Note: the PDK is modified. The flow below ran on IHP SG13G2 with a modified .lib file, in which the cells' delays, pin capacitances and power were randomly rescaled. The results are therefore not those of the original IHP SG13G2. The other PDK files (.lef, .gds, wire RC) are unchanged.

--- src/rtl/register_file.sv ---
// ----------------------------------------------------------------------------
// register_file
// Architectural integer register file for the single-cycle RV32 core.
// 32 x 32-bit registers, two combinational read ports (rs1/rs2) and one
// synchronous write port (rd). x0 has no storage and always reads zero.
// The whole array clears asynchronously when RST_N is low.
// ----------------------------------------------------------------------------
module register_file (
   input  logic        CLK,
   input  logic        RST_N,
   input  logic        WE3,
   input  logic [4:0]  A1,
   input  logic [4:0]  A2,
   input  logic [4:0]  A3,
   input  logic [31:0] WD3,
   output logic [31:0] RD1,
   output logic [31:0] RD2
);

   // Storage for x1..x31 only; x0 is a constant zero and never stored.
   logic [31:1][31:0] r_regs;

   // One-hot write select, one bit per writable register.
   logic [31:1]       w_wr_sel;

   // Reads of x0 return zero, every other address returns stored contents.
   function automatic logic [31:0] read_reg(input logic [4:0]        addr,
                                            input logic [31:1][31:0] regs);
      logic [31:0] v;
      if (addr == 5'd0) begin
         v = 32'h0000_0000;
      end else begin
         v = regs[addr];
      end
      return v;
   endfunction

   // Decode the write address into a one-hot select; A3 = 0 matches nothing.
   always_comb begin
      w_wr_sel = '0;
      for (int i = 1; i < 32; i++) begin
         w_wr_sel[i] = WE3 & (A3 == 5'(i));
      end
   end

   // Register array: async clear on reset, otherwise write the selected entry.
   always_ff @(posedge CLK or negedge RST_N) begin
      if (!RST_N) begin
         r_regs <= '0;
      end else begin
         for (int i = 1; i < 32; i++) begin
            if (w_wr_sel[i]) begin
               r_regs[i] <= WD3;
            end
         end
      end
   end

   // Combinational read ports with no write bypass: old data until the edge.
   always_comb begin
      RD1 = read_reg(A1, r_regs);
      RD2 = read_reg(A2, r_regs);
   end

endmodule

--- config.mk ---
export PLATFORM = ihp-sg13g2
export DESIGN_NAME = register_file
export DESIGN_NICKNAME = d
export VERILOG_FILES = /design/src/rtl/register_file.sv
export SDC_FILE = /design/constraint.sdc
export NUM_CORES = 2
export LEC_CHECK = 0
export BUFFER_PORTS_ARGS = -buffer_cell sg13g2_buf_1
export CAP_MARGIN = 40
export CORE_MARGIN = 20
export CORE_UTILIZATION = 45
export DETAILED_ROUTE_END_ITERATION = 10
export LIB_FILES = /design/modified/sg13g2_stdcell_typ_1p20V_25C.lib
export PLACE_DENSITY = 0.73
export SLEW_MARGIN = 20
export SYNTH_ARGS = -nofsm -noshare
export SYNTH_HDL_FRONTEND = slang
export SYNTH_SLANG_ARGS = --single-unit
--- constraint.sdc ---
create_clock -name CLK -period 6.7 [get_ports CLK]
set_clock_uncertainty 0.1 [all_clocks]
set_input_delay 2.01 -clock CLK [delete_from_list [all_inputs] [get_ports CLK]]
set_output_delay 2.01 -clock CLK [all_outputs]
set_load 0.005 [all_outputs]
--- ihp-sg13g2_excerpts/config.mk ---
# From ihp-sg13g2/config.mk (excerpt)
# The design's config.mk overrides what is set with ?=.
export DONT_USE_CELLS += \
sg13g2_lgcp_1 \
sg13g2_sighold \
sg13g2_slgcp_1 \
sg13g2_dfrbp_2
export IO_PLACER_V ?= Metal2
export IO_PLACER_H ?= Metal3
export MIN_ROUTING_LAYER    ?= Metal2
export MAX_ROUTING_LAYER    ?= Metal5
--- ihp-sg13g2_excerpts/tech.lef ---
# From ihp-sg13g2/lef/sg13g2_tech.lef (excerpt)
LAYER Metal1
  TYPE ROUTING ;
  DIRECTION HORIZONTAL ;
  PITCH 0.42 ;
  WIDTH 0.16 ;
END Metal1
LAYER Metal2
  TYPE ROUTING ;
  DIRECTION VERTICAL ;
  PITCH 0.48 ;
  WIDTH 0.20 ;
END Metal2
LAYER Metal3
  TYPE ROUTING ;
  DIRECTION HORIZONTAL ;
  PITCH 0.42 ;
  WIDTH 0.20 ;
END Metal3
LAYER Metal4
  TYPE ROUTING ;
  DIRECTION VERTICAL ;
  PITCH 0.48 ;
  WIDTH 0.20 ;
END Metal4
LAYER Metal5
  TYPE ROUTING ;
  DIRECTION HORIZONTAL ;
  PITCH 0.42 ;
  WIDTH 0.20 ;
END Metal5
# From ihp-sg13g2/lef/sg13g2_stdcell.lef (excerpt)
SITE CoreSite
  CLASS CORE ;
  SIZE 0.48 BY 3.78 ;
END CoreSite
--- ihp-sg13g2_excerpts/setRC.tcl ---
# From ihp-sg13g2/setRC.tcl (excerpt)
# kohm/um and pF/um, for estimates until the routed wires are extracted.
set_layer_rc -layer Metal2 -resistance 2.53519E-03 -capacitance 1.69121E-04
set_layer_rc -layer Metal3 -resistance 1.54329E-03 -capacitance 1.82832E-04
set_layer_rc -layer Metal4 -resistance 6.31424E-04 -capacitance 1.66454E-04
set_layer_rc -layer Metal5 -resistance 6.84051E-04 -capacitance 8.57431E-05
set_wire_rc -signal -resistance 2.07259E-03 -capacitance 1.73072E-04
set_wire_rc -clock -resistance 2.48603E-03 -capacitance 1.44812E-04
--- ihp-sg13g2_excerpts/modified/cells.lib ---
/* modified .lib (not the original values) */
/* Excerpt of the modified library that the flow read. It holds, for a selection of cell families,
   the type with the most instances after synthesis. Some cells of the worst setup path after
   synthesis are included. Delay tables are given for some arcs of that path, cut to the rows and
   columns near its slews and loads. Where several tables fit an arc's edges, the slowest sets its
   delay; tables that set no delay on this path are left out. The other tables are samples, cut to
   their first index points. Other cells, attributes and tables are omitted. */
/* /design/modified/sg13g2_stdcell_typ_1p20V_25C.lib (modified) */
library (sg13g2_stdcell_typ_1p20V_25C) {
  delay_model : table_lookup;
  capacitive_load_unit (1,pf);
  leakage_power_unit : "1pW";
  time_unit : "1ns";
  voltage_unit : "1V";
  nom_voltage : 1.2;
  power_lut_template (POWER_7x7ds1) {
    variable_1 : input_transition_time;
    variable_2 : total_output_net_capacitance;
  }
  lu_table_template (TIMING_DELAY_7x7ds1) {
    variable_1 : input_net_transition;
    variable_2 : total_output_net_capacitance;
  }
  power_lut_template (passive_POWER_7x1ds1) {
    variable_1 : input_transition_time;
  }
  cell (sg13g2_a221oi_1) {
    area : 14.5152;
    pin (Y) {
      direction : "output";
      function : "!((A1*A2)+(B1*B2)+C1)";
      timing () {
        related_pin : "A2";
        timing_sense : negative_unate;
        timing_type : combinational;
        when : "(A1 * B1 * !B2 * !C1)";
        cell_rise (TIMING_DELAY_7x7ds1) {
          index_1 ("0.0186, 0.0966");
          index_2 ("0.001, 0.0234");
          values ( \
            "0.186235, 0.499698", \
            "0.233754, 0.549191" \
          );
        }
      }
      timing () {
        related_pin : "C1";
        timing_sense : negative_unate;
        timing_type : combinational;
        when : "(A1 * !A2 * !B1 * !B2)";
        cell_fall (TIMING_DELAY_7x7ds1) {
          index_1 ("0.0186, 0.0966, 0.174");
          index_2 ("0.001, 0.0234");
          values ( \
            "0.0393155, 0.120172", \
            "0.0788733, 0.193399", \
            "0.100245, 0.24849" \
          );
        }
      }
    }
    pin (A1) {
      direction : "input";
      capacitance : 0.00284789;
    }
    pin (A2) {
      direction : "input";
      capacitance : 0.00288237;
    }
    pin (B1) {
      direction : "input";
      capacitance : 0.00280755;
    }
    pin (B2) {
      direction : "input";
      capacitance : 0.00289977;
    }
    pin (C1) {
      direction : "input";
      capacitance : 0.00274166;
    }
  }
  cell (sg13g2_a22oi_1) {
    area : 10.8486;
    cell_leakage_power : 133.31;
    pin (Y) {
      direction : "output";
      function : "!((A1*A2)+(B1*B2))";
    }
    pin (A1) {
      direction : "input";
      capacitance : 0.00297947;
    }
    pin (A2) {
      direction : "input";
      capacitance : 0.00297186;
    }
    pin (B1) {
      direction : "input";
      capacitance : 0.00291636;
    }
    pin (B2) {
      direction : "input";
      capacitance : 0.00289477;
    }
  }
  cell (sg13g2_and2_1) {
    area : 9.072;
    cell_leakage_power : 260.083;
    pin (X) {
      direction : "output";
      function : "(A*B)";
      timing () {
        related_pin : "A";
        timing_sense : positive_unate;
        timing_type : combinational;
        cell_rise (TIMING_DELAY_7x7ds1) {
          index_1 ("0.0186, 0.0966");
          index_2 ("0.001, 0.0234");
          values ( \
            "0.0914905, 0.186413", \
            "0.135912, 0.232178" \
          );
        }
      }
    }
    pin (A) {
      direction : "input";
      capacitance : 0.00205947;
    }
    pin (B) {
      direction : "input";
      capacitance : 0.00205426;
    }
  }
  cell (sg13g2_buf_4) {
    area : 14.5152;
    pin (X) {
      direction : "output";
      function : "A";
      timing () {
        related_pin : "A";
        timing_sense : positive_unate;
        timing_type : combinational;
        cell_rise (TIMING_DELAY_7x7ds1) {
          index_1 ("0.0186, 0.0966, 0.174");
          index_2 ("0.001, 0.0936");
          values ( \
            "0.0829094, 0.171372", \
            "0.131698, 0.221544", \
            "0.166221, 0.258961" \
          );
        }
      }
    }
    pin (A) {
      direction : "input";
      capacitance : 0.00322087;
    }
  }
  cell (sg13g2_buf_8) {
    area : 23.5872;
    cell_leakage_power : 1302.26;
    pin (X) {
      direction : "output";
      function : "A";
      internal_power () {
        related_pin : "A";
        rise_power (POWER_7x7ds1) {
          index_1 ("0.0186, 0.0966");
          index_2 ("0.001, 0.1872");
          values ( \
            "0.042811, 0.0477072", \
            "0.0419676, 0.0453557" \
          );
        }
      }
    }
    pin (A) {
      direction : "input";
      capacitance : 0.00745223;
    }
  }
  cell (sg13g2_dfrbpq_1) {
    area : 48.9888;
    cell_leakage_power : 633.04;
    pin (Q) {
      direction : "output";
      function : "IQ";
      timing () {
        related_pin : "CLK";
        timing_sense : non_unate;
        timing_type : rising_edge;
        cell_rise (TIMING_DELAY_7x7ds1) {
          index_1 ("0.0186, 0.0966, 0.174");
          index_2 ("0.001, 0.0234");
          values ( \
            "0.164128, 0.232634", \
            "0.203577, 0.272687", \
            "0.23053, 0.299513" \
          );
        }
      }
    }
    pin (CLK) {
      direction : "input";
      capacitance : 0.00265889;
      internal_power () {
        rise_power (passive_POWER_7x1ds1) {
          index_1 ("0.0186, 0.0966, 0.174");
          values ( \
            "0.0111573, 0.0107671, 0.0107938" \
          );
        }
      }
    }
    pin (D) {
      direction : "input";
      capacitance : 0.00136284;
    }
    pin (RESET_B) {
      direction : "input";
      capacitance : 0.00488319;
    }
    ff (IQ,IQN) {
      clear : "RESET_B'";
      clocked_on : "CLK";
      next_state : "D";
    }
  }
  cell (sg13g2_inv_2) {
    area : 7.2576;
    cell_leakage_power : 214.125;
    pin (Y) {
      direction : "output";
      function : "!(A)";
      timing () {
        related_pin : "A";
        timing_sense : negative_unate;
        timing_type : combinational;
        cell_rise (TIMING_DELAY_7x7ds1) {
          index_1 ("0.0186, 0.0966");
          index_2 ("0.001, 0.0468, 0.078");
          values ( \
            "0.0305779, 0.144157, 0.218109", \
            "0.0575646, 0.216684, 0.293602" \
          );
        }
      }
    }
    pin (A) {
      direction : "input";
      capacitance : 0.00493715;
    }
  }
  cell (sg13g2_mux2_1) {
    area : 18.144;
    cell_leakage_power : 332.558;
    pin (X) {
      direction : "output";
      function : "(!S*A0)+(S*A1)";
      internal_power () {
        related_pin : "S";
        rise_power (POWER_7x7ds1) {
          index_1 ("0.0186, 0.0966");
          index_2 ("0.001, 0.0234, 0.039");
          values ( \
            "0.0084414, 0.00879535, 0.00882093", \
            "0.00835645, 0.00869246, 0.00874677" \
          );
        }
      }
    }
    pin (A0) {
      direction : "input";
      capacitance : 0.00255811;
    }
    pin (A1) {
      direction : "input";
      capacitance : 0.00265384;
    }
    pin (S) {
      direction : "input";
      capacitance : 0.00464629;
    }
  }
  cell (sg13g2_mux4_1) {
    area : 38.1024;
    pin (X) {
      direction : "output";
      function : "(A0*(!S0*!S1))+(A1*(S0*!S1))+(A2*(!S0*S1))+(A3*(S0*S1))";
      timing () {
        related_pin : "S0";
        timing_sense : negative_unate;
        timing_type : combinational;
        when : "(A2 * !A3 * S1)";
        cell_fall (TIMING_DELAY_7x7ds1) {
          index_1 ("0.0966, 0.174, 0.3294");
          index_2 ("0.001, 0.0234");
          values ( \
            "0.260215, 0.349906", \
            "0.28825, 0.377844", \
            "0.329501, 0.418883" \
          );
        }
      }
    }
    pin (A0) {
      direction : "input";
      capacitance : 0.00255981;
    }
    pin (A1) {
      direction : "input";
      capacitance : 0.00253896;
    }
    pin (A2) {
      direction : "input";
      capacitance : 0.00255857;
    }
    pin (A3) {
      direction : "input";
      capacitance : 0.00261539;
    }
    pin (S0) {
      direction : "input";
      capacitance : 0.00758888;
    }
    pin (S1) {
      direction : "input";
      capacitance : 0.00461661;
    }
  }
  cell (sg13g2_nand2_1) {
    area : 7.2576;
    cell_leakage_power : 113.744;
    pin (Y) {
      direction : "output";
      function : "!(A*B)";
      timing () {
        related_pin : "A";
        timing_sense : negative_unate;
        timing_type : combinational;
        cell_rise (TIMING_DELAY_7x7ds1) {
          index_1 ("0.0186, 0.0966");
          index_2 ("0.001, 0.0234, 0.039");
          values ( \
            "0.0286247, 0.109444, 0.163921", \
            "0.0550691, 0.163186, 0.219607" \
          );
        }
      }
    }
    pin (A) {
      direction : "input";
      capacitance : 0.00187585;
    }
    pin (B) {
      direction : "input";
      capacitance : 0.00193578;
    }
  }
  cell (sg13g2_nor2_1) {
    area : 7.2576;
    cell_leakage_power : 86.2404;
    pin (Y) {
      direction : "output";
      function : "!(A+B)";
      timing () {
        related_pin : "A";
        timing_sense : negative_unate;
        timing_type : combinational;
        cell_rise (TIMING_DELAY_7x7ds1) {
          index_1 ("0.0186, 0.0966");
          index_2 ("0.001, 0.0234, 0.039");
          values ( \
            "0.0482401, 0.198855, 0.3021", \
            "0.0754522, 0.234646, 0.338239" \
          );
        }
      }
    }
    pin (A) {
      direction : "input";
      capacitance : 0.00307109;
    }
    pin (B) {
      direction : "input";
      capacitance : 0.00294825;
    }
  }
  cell (sg13g2_o21ai_1) {
    area : 9.072;
    cell_leakage_power : 250.747;
    pin (Y) {
      direction : "output";
      function : "!((A1+A2)*B1)";
      timing () {
        related_pin : "A1";
        timing_sense : negative_unate;
        timing_type : combinational;
        cell_rise (TIMING_DELAY_7x7ds1) {
          index_1 ("0.0186, 0.0966");
          index_2 ("0.001, 0.0234, 0.039");
          values ( \
            "0.0741941, 0.248226, 0.367392", \
            "0.105837, 0.284196, 0.403676" \
          );
        }
      }
    }
    pin (A1) {
      direction : "input";
      capacitance : 0.00323669;
    }
    pin (A2) {
      direction : "input";
      capacitance : 0.00320698;
    }
    pin (B1) {
      direction : "input";
      capacitance : 0.00308124;
    }
  }
  cell (sg13g2_or2_1) {
    area : 9.072;
    cell_leakage_power : 114.895;
    pin (X) {
      direction : "output";
      function : "(A+B)";
      timing () {
        related_pin : "A";
        timing_sense : positive_unate;
        timing_type : combinational;
        cell_rise (TIMING_DELAY_7x7ds1) {
          index_1 ("0.0186, 0.0966");
          index_2 ("0.001, 0.0234");
          values ( \
            "0.0653854, 0.141916", \
            "0.108495, 0.185632" \
          );
        }
      }
    }
    pin (A) {
      direction : "input";
      capacitance : 0.00160469;
    }
    pin (B) {
      direction : "input";
      capacitance : 0.00149313;
    }
  }
}
(results with the modified .lib)
The excerpt's cells in the synthesized netlist
cells by type
  cell type                      number  total area (µm²)
  mux2_1                         1,175   21,319.2
  dfrbpq_1                       992     48,596.9
  mux4_1                         444     16,917.5
  buf_8                          152     3,585.3
  buf_4                          119     1,727.3
  a22oi_1                        115     1,247.6
  a221oi_1                       77      1,117.7
  nand2_1                        73      529.8
  nor2_1                         71      515.3
  o21ai_1                        50      453.6
  and2_1                         34      308.4
  or2_1                          5       45.4
  inv_2                          2       14.5
  types not in the excerpt (14)  368     3,532.6
  total                          3,677   99,911.0

Cell delays on the worst setup path before layout
Ideal clock, no wire load.

start of the path
  path type = input -> output
  input arrival = 2.0100 ns

arcs
  cell type  timing arc  transitions   input slew (ns)  fanout  load capacitance (pF)  cell delay (ns)  output arrival (ns)
  buf_8      A -> X      rise -> rise  0.0000           6       0.0353                 0.0705           2.0805
  buf_4      A -> X      rise -> rise  0.0353           10      0.0904                 0.1791           2.2596
  mux4_1     S0 -> X     rise -> fall  0.1218           1       0.0026                 0.2758           2.5354
  mux2_1     A1 -> X     fall -> fall  0.0422           1       0.0028                 0.1251           2.6605
  a221oi_1   A2 -> Y     fall -> rise  0.0392           1       0.0028                 0.2242           2.8847
  a221oi_1   C1 -> Y     rise -> fall  0.1669           1       0.0050                 0.1242           3.0089

end of the path
  arrival = 3.0089 ns
  data required time = 4.5900 ns
  path slack = 1.5811 ns

(results with the modified .lib)
==> results.md <==
- Int Pwr: 15.4 mW
- Cell type with the highest aggregate area in the netlist: dfrbpq_1
- Start point of the worst min-delay path: r_regs[627]
- Height of the chip: 511 um
- DR pass1 iterations: 5
- CTS tree: done
- Final critical-path share of the clock period: 0.976
- Post-synthesis to final-layout area growth: 7.58%
- Number of vias in the routed layout: 35.7k
- Cell count after synthesis: 3677
- Headroom to the max-slew limit: 0.491
- Starting density of the core: 0.456
- Proportion of power drawn by flip-flops and latches: 0.547
- Hold Vio Cnt, Final: 0
- Max-slew violations: 0
- CP arrival: 4.43 ns
- Sum Neg Setup Slack: 0 ns
- Synth area leaders: dfrbpq_1 (49%), mux2_1 (21%), mux4_1 (17%)
- Hold Crit Class: reg2reg
- Vias in the first global route: 36.8k
- Worst ir drop on vdd: 4060 uV
- Number of nets in the synthesized netlist: 3727
- Final net count: 4345
- Fraction of layout cells with a size suffix above 1: 0.0675
- Overall power consumption: 18.6 mW
- Combinational fraction of design power: 0.117
- Yosys warnings: 1
- Most common library cell in the layout ignoring fill and taps: mux2_1
- Post-CTS setup-driven buffer insertion count: 0
- Clock latency of the later-clocked register in the worst-skew pair: 0.47 ns
- Transition time of the tightest slew-check pin: 1.28 ns
- Global router's overall resource usage: 0.112
- Most flop-heavy register: r_regs
- Result of the run: finished, violations left
- Core box area: 0.219 mm2
- Count of maximum capacitance violations: 0
- Number of I/O pins: 114
- Flops & latches, synth: 992
- Switch Pwr: 3.20 mW
- Total number of placement rows: 123
- Most frequent cells in the layout: mux2_1 (1175), dfrbpq_1 (992), buf_1 (814)
- Startpoint Class: input port
- Number of flip-flops in the largest register: 992
- Failing checks: max-fanout violations
- First-pass GRT wire length: 332000 um
- Maximum clock frequency: 153 MHz
- Fraction of the yosys area taken by sequential cells: 0.486
- DRT Wirelength: 235000 um
- Die boundary width: 511 um
- Post-synthesis area per instance: 27.2 um2
- Die area: 0.261 mm2
- Initial antenna violation count: 7
- Crit. End Element: output port
- TritonCTS buffer count: 173
- Switching fraction of total power: 0.172
- Predominant post-synthesis flop cell: dfrbpq_1
- Power density over the cells: 173 mW/mm2
- Placer Congestion: 0.493
- Critical path class: in2out
- Clock tree root driver cell: buf_16
- Pin count of the biggest net entering global routing: 17
- H-tree depth reported by CTS: 5
- TritonCTS Sinks: 992
- Dpl hpwl: 175000 um
- Post-detailed-route via-to-cell ratio: 8.32
- Number of well-tap cells placed: 0
- IO Port Bufs: 113
- Remaining global-route overflow: 0
- Number of remaining DRC errors: 0
- Static Leak: 12400 nW
- RSZ-0062 raised after global routing: no
- Number of max-fanout violations in the final report: 1
- Worst Path Max Fanout: 8
- Worst R2R Start: r_regs[493]
- Yosys cell types: 27
- Part of the total power dissipated in the clock network: 0.336
- Largest buffer count on any clock path: 4
- Setup-failing EPs final: 0
- Shortest clock period the worst path allows after layout: 6.54 ns
- Source of the critical timing path: A1[2]
- Worst EP required: 4.59 ns
- Antenna violation net count after detailed routing: 0
- Routed wire per std cell: 54.7 um
- Biggest registers after layout: r_regs (992)
- Clk pin slew, worst setup/hold paths: 0.03 ns
- Share of Yosys cell area claimed by the top area cell type: 0.486
- Starting DRC count in detailed routing: 2529
- Cell area after technology mapping: 0.0999 mm2
[per-stage QoR]
stage	hold WS [ns]	setup slack, ns	utilization	area [um2]	std cells
finish	0.250	0.158	0.491	107000	4298
global route	0.259	0.000581	0.491	107000	4297
CTS	0.252	0.0432	0.491	107000	4297
detailed placement	0.243	0.0346	0.454	99400	4120
global placement	0.239	-0.00775	0.454	99400	4120
floorplan	0.225	1.58	-	99900	3677
[synthesized netlist by cell type, drive strengths merged (39+ instances only)]
cell,instances
a21oi,59
buf,478
nand2b,40
a221oi,77
mux2,1175
nor2,71
dfrbpq,992
nor2b,39
nand2,75
o21ai,50
a22oi,115
mux4,444
[cell families after synthesis]
group                  Yosys count  share of synthesized area
AOI/OAI and AO/OA              301                     0.0336
buffers and inverters          482                     0.0738
DFF                            992                      0.486
muxes                         1619                      0.383
and+or+nand+nor                283                     0.0235
[layer usage]
| layer | vias up | part of all wire | wire length (um) | GRT usage |
|---|---|---|---|---|
| Metal1 | 16500 | - | - | - |
| Metal2 | 18000 | 0.49 | 115000 | 0.267 |
| Metal3 | 1204 | 0.46 | 109000 | 0.186 |
| Metal4 | 28 | 0.045 | 10600 | 0.00414 |
| Metal5 | - | 0.0010 | 243 | 0 |
[area by class of cell]
cell class	count	area, um2
fill	11200	111000
sequential	992	48600
multi-input combinational	2203	43900
clock buffer	177	8030
timing repair buffer	921	6880
inverter	4	29.0
antenna	1	5.44
[path summary, 6_finish.rpt]
path / to / slack [ns] / depth (start not counted)
worst min-delay path: r_regs[627] / 0.25 / 1
min in group asynchronous: r_regs[804] / 2.25 / 2
worst min register to register: r_regs[627] / 0.25 / 1
max in group asynchronous: r_regs[944] / 2.72 / 7
worst max-delay path: RD1[19] / 0.16 / 8
worst max register to register: r_regs[493] / 6.10 / 1
[worst max-delay path, stage by stage]
cell	delay, ns
buf_1	0.36
buf_2	0.35
buf_2	0.29
mux4_1	0.31
a22oi_1	0.22
and2_1	0.25
a21oi_1	0.43
buf_1	0.20
[power groups by stage]
stage	registers (mW)	clock network, mW	logic [mW]
after floorplan	9.99	0	1.68
after global placement	10.2	0	2.11
after detailed placement	10.2	0	2.13
after CTS	10.2	6.20	2.15
after global routing	10.3	6.42	2.32
final	10.2	6.24	2.17
[repair_timing]
item / in CTS / in global routing
gates resized for setup: 0 / 6
endpoints found under the setup margin: 0 / 4
hold buffers: 0 / 0
Note: power is estimated with default switching activity, not from simulation.
